## src/rtl/paddle_ctrl.sv

```systemverilog
// Paddle position controller: synchronises and debounces the up/down buttons,
// runs a tick-driven direction FSM with hold-to-accelerate, and clamps to the playfield.
module paddle_ctrl #(
  parameter int SCREEN_H    = 480,
  parameter int PADDLE_H    = 64,
  parameter int Y_W         = 10,
  parameter int STEP_MIN    = 1,
  parameter int STEP_MAX    = 8,
  parameter int ACCEL_TICKS = 10,
  parameter int DEB_TICKS   = 3
) (
  input  logic           clk,
  input  logic           rst,
  input  logic           tick,
  input  logic           btn_up,
  input  logic           btn_down,
  input  logic           center,
  output logic [Y_W-1:0] paddle_y,
  output logic           moving,
  output logic           at_top,
  output logic           at_bottom
);
  localparam int YMAX   = SCREEN_H - PADDLE_H;
  localparam int CENTER = YMAX / 2;
  localparam int SPD_W  = $clog2(STEP_MAX + 1);
  localparam int CNT_W  = $clog2(ACCEL_TICKS + 1);

  typedef enum logic [1:0] {IDLE, UP, DOWN} state_t;
  typedef logic [Y_W-1:0]   y_t;
  typedef logic [Y_W:0]     ye_t;
  typedef logic [SPD_W-1:0] spd_t;
  typedef logic [CNT_W-1:0] cnt_t;
  typedef logic [DEB_TICKS-1:0] sh_t;

  logic [1:0] up_s_q, dn_s_q;
  sh_t        up_sh_q, up_sh_d, dn_sh_q, dn_sh_d;
  logic       up_st_q, up_st_d, dn_st_q, dn_st_d;
  state_t     state_q, state_d, req;
  spd_t       spd_q, spd_d, spd_cur;
  cnt_t       cnt_q, cnt_d, cnt_cur;
  y_t         y_q, y_d;
  ye_t        y_ext, spd_ext, nxt;

  always_ff @(posedge clk or negedge rst) begin
    if (!rst) begin
      up_s_q  <= '0;
      dn_s_q  <= '0;
      up_sh_q <= '0;
      dn_sh_q <= '0;
      up_st_q <= 1'b0;
      dn_st_q <= 1'b0;
      state_q <= IDLE;
      spd_q   <= spd_t'(STEP_MIN);
      cnt_q   <= '0;
      y_q     <= y_t'(CENTER);
    end else begin
      up_s_q  <= {up_s_q[0], btn_up};
      dn_s_q  <= {dn_s_q[0], btn_down};
      up_sh_q <= up_sh_d;
      dn_sh_q <= dn_sh_d;
      up_st_q <= up_st_d;
      dn_st_q <= dn_st_d;
      state_q <= state_d;
      spd_q   <= spd_d;
      cnt_q   <= cnt_d;
      y_q     <= y_d;
    end
  end

  // Stable level only flips once the whole sample window agrees.
  always_comb begin
    up_sh_d = up_sh_q;
    dn_sh_d = dn_sh_q;
    up_st_d = up_st_q;
    dn_st_d = dn_st_q;
    if (tick) begin
      up_sh_d = (up_sh_q << 1) | sh_t'(up_s_q[1]);
      dn_sh_d = (dn_sh_q << 1) | sh_t'(dn_s_q[1]);
      if (&up_sh_d)       up_st_d = 1'b1;
      else if (~|up_sh_d) up_st_d = 1'b0;
      if (&dn_sh_d)       dn_st_d = 1'b1;
      else if (~|dn_sh_d) dn_st_d = 1'b0;
    end
  end

  always_comb begin
    state_d = state_q;
    spd_d   = spd_q;
    cnt_d   = cnt_q;
    y_d     = y_q;
    spd_cur = spd_q;
    cnt_cur = cnt_q;
    nxt     = '0;
    req     = IDLE;
    if (up_st_q && !dn_st_q)      req = UP;
    else if (dn_st_q && !up_st_q) req = DOWN;
    y_ext   = ye_t'(y_q);
    spd_ext = '0;
    if (center) begin
      state_d = IDLE;
      spd_d   = spd_t'(STEP_MIN);
      cnt_d   = '0;
      y_d     = y_t'(CENTER);
    end else if (tick) begin
      state_d = req;
      // A direction change restarts the ramp before this tick's move.
      if (req != state_q) begin
        spd_cur = spd_t'(STEP_MIN);
        cnt_cur = '0;
      end
      spd_d   = spd_cur;
      cnt_d   = cnt_cur;
      spd_ext = ye_t'(spd_cur);
      if (req != IDLE) begin
        if (req == UP) begin
          nxt = (y_ext < spd_ext) ? '0 : y_ext - spd_ext;
        end else begin
          nxt = y_ext + spd_ext;
          if (nxt > ye_t'(YMAX)) nxt = ye_t'(YMAX);
        end
        y_d = y_t'(nxt);
        if (cnt_cur == cnt_t'(ACCEL_TICKS - 1)) begin
          cnt_d = '0;
          if (spd_cur < spd_t'(STEP_MAX)) spd_d = spd_cur + spd_t'(1);
        end else begin
          cnt_d = cnt_cur + cnt_t'(1);
        end
      end
    end
  end

  assign paddle_y  = y_q;
  assign moving    = (state_q != IDLE);
  assign at_top    = (y_q == '0);
  assign at_bottom = (y_q == y_t'(YMAX));
endmodule

```

## config.mk

```make
export PLATFORM = asap7
export DESIGN_NAME = paddle_ctrl
export DESIGN_NICKNAME = d
export VERILOG_FILES = /design/src/rtl/paddle_ctrl.sv
export SDC_FILE = /design/constraint.sdc
export NUM_CORES = 1
export LEC_CHECK = 0
export BUFFER_PORTS_ARGS = -buffer_cell BUFx2_ASAP7_75t_R
export CELL_PAD_IN_SITES_DETAIL_PLACEMENT = 2
export CELL_PAD_IN_SITES_GLOBAL_PLACEMENT = 2
export CORE_MARGIN = 1.2
export CORE_UTILIZATION = 40
export CORNER = TC
export CTS_CLUSTER_SIZE = 16
export DETAILED_ROUTE_END_ITERATION = 16
export PLACE_DENSITY = 0.9
export REMOVE_ABC_BUFFERS = 1
export SYNTH_ARGS = -nofsm -noshare
export SYNTH_HDL_FRONTEND = slang
export SYNTH_SLANG_ARGS = --single-unit
export TNS_END_PERCENT = 100
```

## constraint.sdc

```tcl
# times in ps, capacitances in fF
create_clock -name clk -period 1444 [get_ports clk]
set_input_delay 216.6 -clock clk [delete_from_list [all_inputs] [get_ports clk]]
set_output_delay 216.6 -clock clk [all_outputs]
set_load 10 [all_outputs]
```

==> out/qor.yml, run 1 <==
grt_pass1_vias: 2402
cpMostUsedCell: "AO21x1"
areaGrowthSynthToFinish_pct: 12.16
die_w_um: 11.55
layout-drive-gt1-share_pct: 29.29
placeableCoreArea_um2: 80.83
stdcell_area_um2: 37.53
relSlewSlack_pct: 54.26
hold_viol: 0
p_int_w: 0.00003441
ios: 19
num_vias: 2498
clk_latency_ps: 53
finalNetCount: 306
fp.dieArea_um2: 133.3
yosysSeqAreaShare_pct: 33.99
netlist_area_um2: 33.46
post-route-drc-count: 0
avgSynthCellArea_um2: 0.1307
fp.dieH_um: 11.55
cts_hold_buf: 0
grt_pass1_wl_mm: 1.267
hold_class: "reg -> reg"
hold_slack_ps: 47.99
fill_cells: 539
htreeDepth: 2
async_flop_share_pct: 100.0
synthFlopType: "DFFASRHQNx1"
worstPathMaxFanout: 10
root_buffer: "BUFx2"
critPathKind: "reg -> reg"
finalSetupViolations: 0
power.density_nw_per_um2: 1456
maxSlewViolCount: 0
synth_top_area_share_pct: 33.99
antennaDiodeCount: 0
tns_ps: 0
initial_core_util_pct: 41.40
worstPathCellList: "INVx1, OR4x2, AND3x1, OR2x2, INVx1, FAx1, OR2x2, AO21x1, AO32x1, AO21x1, NOR2x1, XNOR2x2, AO221x1, OA211x2, OA221x2, AO21x1"
drtIter0Drc: 72
sw_frac_of_total_pct: 36.97
tightest_slew_ps: 146.4
synth_seq_cells: 30
grt_start_max_net_pins: 31
cpPeakStageDelay_ps: 95
irDropWorstVdd_uv: 313.3
netlist_top_cells_area: "DFFASRHQNx1, AO21x1, XNOR2x2"
place_hpwl_um: 616
vias_per_cell: 6.882
synth_comb_area_leader: "simple AND/OR/NAND/NOR gates"
clock-sinks: 30
cts_buffers: 5
grt_remaining_overflow: 0
status: "finished clean"
cp.required_ps: 1492
cts_resized: 0
dpl_cell_area_um2: 36.71
post-route-util_pct: 46.43
clkTransAtPathRegs_ps: 31
fp-row-count: 33
grt_usage_pct: 7.448
combPwrFrac_pct: 29.0
firstDrtPassIters: 4
endpoint_kind: "register"
cts_setup_buffers: 0
cts_tree: "done"
clk_path_buf_depth: 2
arrival_ps: 688
p_clk_share_pct: 33.0
cp_slowest_cell: "DFFASRHQNx1"
fin_skew_ps: 4.679
yosys.area.top_type: "DFFASRHQNx1"
synth_adder_area_share_pct: 2.832
synth_cells: 256
port_buffers: 18
p_leak_nw: 29.06
wirelength_um: 810
cp-start-kind: "register"
synth_xor_xnor_area_share_pct: 6.754
rsz0062_at_grt: "no"
maxCapViolations: 0
max_freq_ghz: 1.562
synth-compound-area-share_pct: 22.75
yosys_warnings: 1
ant_nets: 0
total_power_w: 0.00005463
p_switching_w: 0.00002020
fin_crit_sh_pct: 44.34
p_seq_share_pct: 38.0
min_period_ps: 640.2
yosys.area_share.simple_pct: 25.01
ys_types: 42
gp_congestion: 0.5854
wl_per_cell_um: 2.231
metal layers:
layer / vias to the layer above / GRT usage, % / wire length, µm
M4: 10 / 1.953 / 56
M3: 108 / 16.55 / 433
M7: - / 0 / 0
M2: 1454 / 15.96 / 310
M1: 926 / - / -
M5: 0 / 1.374 / 9
M6: 0 / 0 / 0
sequential cells by signal (all words and copies together), names as in the netlist:
signal and cells:
paddle_y 10, cnt_q 4, spd_q 4, dn_s_q 2
dn_sh_q 2, state_q 2, up_s_q 2, up_sh_q 2
dn_st_q 1, up_st_q 1
final cells by class:
cell class	instances	area (µm²)	area share [%]
Tap cell	66	1.925	5.128
Sequential cell	30	11.37	30.30
Multi-Input combinational cell	175	19.19	51.13
Tie cell	30	1.312	3.497
Clock buffer	8	0.8165	2.176
Inverter	36	1.604	4.274
Timing Repair Buffer	18	1.312	3.497
worst max-delay path, delay by kind of cell (launching register included):
| kind | cells | cell delay (ps) |
|---|---|---|
| xor gates and xnor gates | 1 | 41 |
| adders and majority gates | 1 | 38 |
| buffers and inverters | 2 | 51 |
| and+or+nand+nor | 5 | 194 |
| AOI/OAI and AO/OA | 7 | 213 |
| DFF | 1 | 95 |
power groups by stage:
stage          Combinational [W]  Clock (W)  Sequential, W
2_1_floorplan          0.0000129          0      0.0000209
5_1_grt                0.0000166  0.0000192      0.0000208
3_3_place_gp           0.0000156          0      0.0000213
4_1_cts                0.0000159  0.0000184      0.0000207
6_report               0.0000159  0.0000180      0.0000207
3_5_place_dp           0.0000158          0      0.0000213
cells in the mapped netlist (all sizes together), types with 3 or more instances:
master / instances
XNOR2: 13
AOI21: 3
NAND2: 14
AO22: 4
BUF: 14
AO32: 3
OR3: 17
OAI21: 4
OR4: 6
NOR2: 9
AND3: 11
OR2: 8
INV: 36
AND2: 12
AO221: 3
OA21: 11
OA211: 6
OR5: 3
FA: 4
AND4: 6
AO21: 24
DFFASRHQN: 30
final timing paths:
path | start | end | slack, ps | depth (start not counted)
worst max-delay path | dn_st_q | paddle_y[0] | 804 | 16
max in group asynchronous | rst | paddle_y[6] | 1189 | 1
worst max register to register | dn_st_q | paddle_y[0] | 804 | 16
min in group asynchronous | rst | paddle_y[0] | 184 | 1
worst min-delay path | dn_s_q[0] | dn_s_q[1] | 48 | 1
worst min register to register | dn_s_q[0] | dn_s_q[1] | 48 | 1
through the flow:
step	setup WS [ps]	std cells
after global routing	782.0	363
after floorplan	835.1	271
after global placement	826.7	355
after CTS	805.7	363
after detailed placement	811.4	355
final	803.8	363
logic make-up (layout without fill, tap and decap cells):
| family | after synthesis | count (layout) |
|---|---|---|
| AND/OR/NAND/NOR | 89 | 89 |
| AO/OA/AOI/OAI | 67 | 67 |
| buffers and inverters | 50 | 62 |
| flip-flops | 30 | 30 |
| XOR/XNOR | 14 | 14 |
| adder cells (fa/ha/maj) | 5 | 5 |
| other | 1 | 30 |
cells in the final DEF, fill, tap and decap left out, types with 4 or more instances in the layout:
master       instances
AO21x1              24
OR2x2                7
FAx1                 4
OR4x1                4
BUFx2               24
AND2x2              12
INVx1               34
OA211x2              6
NAND2x1             13
OAI21x1              4
OR3x1               16
TIEHIx1             30
NOR2x1               9
OA21x2              11
XNOR2x2             12
DFFASRHQNx1         30
AND3x1              11
AND4x1               6
Note: power is estimated with default switching activity, not from simulation.
==> inputs of run 2 (changes only) <==
==> constraint.sdc (replaced) <==
# times in ps, capacitances in fF
create_clock -name clk -period 640 [get_ports clk]
set_input_delay 96 -clock clk [delete_from_list [all_inputs] [get_ports clk]]
set_output_delay 96 -clock clk [all_outputs]
set_load 10 [all_outputs]
==> run 2 against run 1 <==
Net effect:
- die area did not move
- via count down 0.96%
- maximum frequency up 3.9%
- clock skew is 0.44 ps higher
- power rose by 130%
- critical path type unchanged
- largest cell class unchanged
- largest power group unchanged
- highest routed layer unchanged
==> out/qor.yml, run 2 (same netlist as run 1, synthesis figures left out) <==
largest_reg_flops: 10  # unchanged
fp.dieH_um: 11.55  # unchanged
fin_skew_ps: 5.115  # +0.4369 ps
sw_frac_of_total_pct: 37.52  # +0.55 points
drtIter0Drc: 102  # +42%
reg2reg_depth: 16  # unchanged
antennaDiodeCount: 0  # unchanged
htreeDepth: 2  # unchanged
clk_path_buf_depth: 2  # unchanged
wirelength_um: 792  # -2.2%
initial_core_util_pct: 41.40  # unchanged
firstDrtPassIters: 3  # -1
cp.required_ps: 689  # -803 ps
p_switching_w: 0.00004715  # +130%
fp.dieArea_um2: 133.3  # unchanged
arrival_ps: 665  # -23 ps
wl_per_cell_um: 2.176  # -2.5%
final_cell_mix: "INVx1, DFFASRHQNx1, TIEHIx1, AO21x1, BUFx2"
layout-drive-gt1-share_pct: 29.53  # +0.24 points
placedCellCount: 356  # +0.28%
final_common_cell: "INVx1"
hold_viol: 0  # unchanged
cts_resized: 0  # unchanged
fin_crit_sh_pct: 96.26  # +52 points
num_vias: 2474  # -0.96%
combPwrFrac_pct: 28.9  # about the same
die_w_um: 11.55  # unchanged
areaGrowthSynthToFinish_pct: 12.51
p_seq_share_pct: 37.2  # -0.8 points
grt_usage_pct: 7.509  # +0.062 points
p_clk_share_pct: 33.9  # +0.9 points
grt_pass1_vias: 2473  # +3.0%
grt_pass1_wl_mm: 1.291  # +1.9%
clk_latency_ps: 53  # about the same
min_period_ps: 616.0  # -24.19 ps
placeableCoreArea_um2: 80.83  # unchanged
clkTransAtPathRegs_ps: 34  # +4 ps
fill_cells: 550  # +2.0%
endpoint_kind: "register"
grt_start_max_net_pins: 31  # unchanged
root_buffer: "BUFx2"
maxCapViolations: 0  # unchanged
place_hpwl_um: 596.7  # -3.1%
port_buffers: 18  # unchanged
hold_depth: 1  # unchanged
status: "finished clean"
hold_class: "in -> reg"
maxSlewViolCount: 0  # unchanged
fp-row-count: 33  # unchanged
cts_hold_buf: 0  # unchanged
clock-sinks: 30  # unchanged
cts_buffers: 5  # unchanged
irDropWorstVdd_uv: 848.5  # +170%
max_freq_ghz: 1.623  # +3.9%
cp-start-kind: "register"
fin_cells: 364  # +0.28%
tightest_slew_ps: 146.9  # +0.5664 ps
vias_per_cell: 6.797  # -1.2%
cts_setup_buffers: 0  # unchanged
relSlewSlack_pct: 54.09  # -0.18 points
finalSetupViolations: 0  # unchanged
tns_ps: 0  # unchanged
gp_congestion: 0.5907  # +0.91%
p_int_w: 0.00007847  # +130%
rsz0062_at_grt: "no"
power.density_nw_per_um2: 3338  # +130%
cts_tree: "done"
p_leak_nw: 29.24  # +0.64%
grt_remaining_overflow: 0  # unchanged
ant_nets: 0  # unchanged
ios: 19  # unchanged
finalNetCount: 307  # +0.33%
critPathKind: "reg -> reg"
post-route-drc-count: 0  # unchanged
worstPathMaxFanout: 8  # -2
-- run 2: power groups by stage --
stage / Clock, W / Combinational (W) / Sequential [W]
final: 0.0000426 / 0.0000363 / 0.0000467
after global routing: 0.0000456 / 0.0000383 / 0.0000470
after CTS: 0.0000436 / 0.0000364 / 0.0000467
after detailed placement: 0 / 0.0000363 / 0.0000480
after global placement: 0 / 0.0000357 / 0.0000480
after floorplan: 0 / 0.0000290 / 0.0000471
-- run 2: final timing paths --
kind | to | start | slack [ps]
max reg2reg | paddle_y[0] | up_st_q | 24
min reg2reg | dn_s_q[1] | dn_s_q[0] | 46
min | dn_s_q[0] | btn_down | 37
max in group asynchronous | paddle_y[6] | rst | 508
max | paddle_y[0] | up_st_q | 24
min in group asynchronous | paddle_y[2] | rst | 64
-- run 2: final cells by class --
| class | count | area (µm²) | share of cell area [%] |
|---|---|---|---|
| inverters | 36 | 1.604 | 4.260 |
| tie cells | 30 | 1.312 | 3.486 |
| clock buffers | 7 | 0.7727 | 2.053 |
| repair buffers | 19 | 1.400 | 3.718 |
| flip-flops and latches | 30 | 11.37 | 30.21 |
| multi-input cells | 175 | 19.19 | 50.97 |
| clock inverters | 1 | 0.07290 | 0.1936 |
| well taps | 66 | 1.925 | 5.112 |
-- run 2: per-stage QoR --
| stage | power [W] | hold slack (ps) | area (µm²) | setup slack [ps] | util [%] |
|---|---|---|---|---|---|
| finish | 0.0001256 | 37.41 | 37.65 | 23.96 | 46.57 |
| global route | 0.0001308 | 32.68 | 37.65 | 5.611 | 46.57 |
| CTS | 0.0001267 | 36.58 | 37.65 | 24.15 | 46.57 |
| detailed placement | 0.00008430 | 48.69 | 36.80 | 34.52 | 45.53 |
| global placement | 0.00008369 | 46.78 | 36.80 | 47.04 | 45.53 |
| floorplan | 0.00007615 | 46.63 | 33.48 | 31.12 | - |
-- run 2: worst max-delay path, cell delays in order, from the launching register on --
cell         delay (ps)
DFFASRHQNx1          96
XOR2x2               58
NOR2x1               16
OR3x2                51
NAND2x1              19
AND2x2               27
FAx1                 30
OR2x2                35
AO21x1               20
AO32x1               32
AO21x1               32
NOR2x1               22
XNOR2x2              41
AO221x1              36
OA211x2              38
OA221x2              33
AO21x1               22
-- run 2: metal layers --
layer | global-route usage [%] | share of wire, % | routed length, µm
M2 | 17.63 | 42 | 329
M3 | 15.72 | 52 | 412
M4 | 1.479 | 5.2 | 41
M5 | 1.465 | 1.1 | 9
M6 | 0 | 0 | 0
M7 | 0 | 0 | 0
==> inputs of run 3 (changes only) <==
--- a/config.mk
+++ b/config.mk
@@ -8,13 +8,16 @@
 export BUFFER_PORTS_ARGS = -buffer_cell BUFx2_ASAP7_75t_R
 export CELL_PAD_IN_SITES_DETAIL_PLACEMENT = 2
 export CELL_PAD_IN_SITES_GLOBAL_PLACEMENT = 2
+export CORE_ASPECT_RATIO = 1.4
 export CORE_MARGIN = 1.2
 export CORE_UTILIZATION = 40
 export CORNER = TC
+export CTS_BUF_LIST = BUFx8_ASAP7_75t_R
 export CTS_CLUSTER_SIZE = 16
 export DETAILED_ROUTE_END_ITERATION = 16
 export PLACE_DENSITY = 0.9
 export REMOVE_ABC_BUFFERS = 1
+export SLEW_MARGIN = 15
 export SYNTH_ARGS = -nofsm -noshare
 export SYNTH_HDL_FRONTEND = slang
 export SYNTH_SLANG_ARGS = --single-unit
==> run 3 against run 2 <==
Net effect:
- sequential share of layout area decreased by 0.62 points
- utilization rose by 1.0 points
- design area increased by 2.1%
- worst setup slack better by 2.5 ps
- combinational power about the same
- critical path depth unchanged
- die area is 0.45% higher
- final cell count grew 3.6%
- critical path type unchanged
- critical endpoint is now paddle_y[1]
==> out/qor.yml, run 3 (same netlist as run 1, synthesis figures left out) <==
post-place-ws_ps: 31.80  # -2.715 ps
largest_reg_flops: 10  # unchanged
clk_path_buf_depth: 2  # unchanged
htreeDepth: 2  # unchanged
areaGrowthSynthToFinish_pct: 14.86
tns_ps: 0  # unchanged
hold_depth: 1  # unchanged
die_w_um: 10.13  # -12%
fin_skew_ps: 2.046  # -3.070 ps
initial_core_util_pct: 41.44  # +0.045 points
cts_setup_buffers: 0  # unchanged
fp-row-count: 39  # +18%
wirelength_um: 834  # +5.3%
fp.dieArea_um2: 133.9  # +0.45%
clock-sinks: 30  # unchanged
fin_crit_sh_pct: 95.86  # -0.40 points
place_hpwl_um: 642  # +7.6%
maxCapViolations: 0  # unchanged
fp.dieH_um: 13.22  # +15%
post-route-drc-count: 0  # unchanged
r2r_slack_ps: 26  # +3 ps
root_buffer: "BUFx8"
cts_tree: "done"
r2r_end: "paddle_y[1]"
final_common_cell: "INVx1"
wl_per_cell_um: 2.212  # +1.7%
gp_congestion: 0.5579  # -5.6%
p_leak_nw: 29.97  # +2.5%
cp.required_ps: 682  # -6 ps
min_from: "btn_down"
grt_usage_pct: 7.922  # +0.41 points
placeableCoreArea_um2: 80.74  # -0.11%
grt_pass1_wl_mm: 1.338  # +3.6%
reg2reg_depth: 16  # unchanged
endpoint_kind: "register"
grt_start_max_net_pins: 31  # unchanged
port_buffers: 18  # unchanged
worstPathMaxFanout: 8  # unchanged
layout-drive-gt1-share_pct: 29.77  # +0.24 points
max_freq_ghz: 1.630  # +0.41%
fill_cells: 532  # -3.3%
cp-start-kind: "register"
critPathKind: "reg -> reg"
relSlewSlack_pct: 51.25  # -2.8 points
tightest_slew_ps: 156.0  # +9.073 ps
firstDrtPassIters: 4  # +1
clk_latency_ps: 48  # -5 ps
fin_ws_ps: 26.49  # +2.530 ps
maxSlewViolCount: 0  # unchanged
power.density_nw_per_um2: 3605  # +8.0%
hold_path_end: "dn_s_q[0]"
cts_resized: 0  # unchanged
ios: 19  # unchanged
drtIter0Drc: 77  # -25%
rsz0062_at_grt: "no"
ant_nets: 0  # unchanged
vias_per_cell: 6.700  # -1.4%
grt_remaining_overflow: 0  # unchanged
status: "finished clean"
m3_length_um: 509  # +24%
final_cell_mix: "INVx1, DFFASRHQNx1, TIEHIx1, AO21x1, BUFx2"
wl_m2_um: 277  # -16%
cts_buffers: 5  # unchanged
hold_class: "in -> reg"
route.m4.wl_um: 34  # -17%
clkTransAtPathRegs_ps: 15  # -19 ps
hold_viol: 0  # unchanged
cts_hold_buf: 0  # unchanged
arrival_ps: 656  # -9 ps
num_vias: 2526  # +2.1%
antennaDiodeCount: 0  # unchanged
rr_startpoint: "up_st_q"
min_period_ps: 613.5  # -2.530 ps
irDropWorstVdd_uv: 959.7  # +13%
grt_pass1_vias: 2586  # +4.6%
finalNetCount: 308  # +0.33%
finalSetupViolations: 0  # unchanged
## run 3: cell count changes in the layout (fill, tap and decap cells not counted), sizes merged
cell  before  now
INV       37   38
## run 3: layer usage
layer  up-vias  GRT usage [%]  share of wire, %
M7           -              0                 0
M6           0              0                 0
M5           0          1.675               1.6
M4          16          1.793               4.1
M3          80          19.96                61
M2        1499          14.09                33
M1         931              -                 -
## run 3: power by group
part            total, W  switching (W)  internal, W
logic          0.0000365      0.0000219    0.0000145
registers      0.0000470     0.00000402    0.0000429
clock network  0.0000551      0.0000222    0.0000329
total           0.000139      0.0000481    0.0000904
## run 3: stage by stage
step | hold WS [ps] | util, % | power (W) | instance area, µm² | std cells
finish | 49.72 | 47.60 | 0.0001386 | 38.43 | 377
global route | 47.92 | 47.60 | 0.0001427 | 38.43 | 377
CTS | 49.02 | 47.60 | 0.0001389 | 38.43 | 377
detailed placement | 52.19 | 46.12 | 0.00008405 | 37.24 | 369
global placement | 48.30 | 46.12 | 0.00008350 | 37.24 | 369
floorplan | 46.63 | - | 0.00007615 | 33.48 | 271
## run 3: layout make-up
class	count	area [µm²]	area share [%]
multi-input cells	175	19.19	49.92
flip-flops and latches	30	11.37	29.59
well taps	78	2.274	5.918
inverters	36	1.604	4.173
repair buffers	20	1.487	3.869
tie cells	30	1.312	3.414
clock buffers	6	1.050	2.731
clock inverters	2	0.1458	0.3794
## run 3: how the worst max path moves through the flow
stage / start / endpoint / depth (start not counted)
after floorplan: state_q[0] / paddle_y[4] / 16
after global placement: up_st_q / paddle_y[1] / 16
after detailed placement: up_st_q / paddle_y[1] / 16
after CTS: up_st_q / paddle_y[1] / 16
after global routing: up_st_q / paddle_y[1] / 16
final: up_st_q / paddle_y[1] / 16
## run 3: worst max-delay path, stage by stage, from the launching register on
cell and delay [ps]:
DFFASRHQNx1 89, XOR2x2 57, NOR2x1 16, OR3x2 52
NAND2x1 20, AND2x2 27, FAx1 29, OR2x2 34
AO21x1 20, AO32x1 34, AO21x1 32, NOR2x1 22
XNOR2x2 41, AO221x1 35, OA211x2 40, AO22x1 31
AO22x2 26
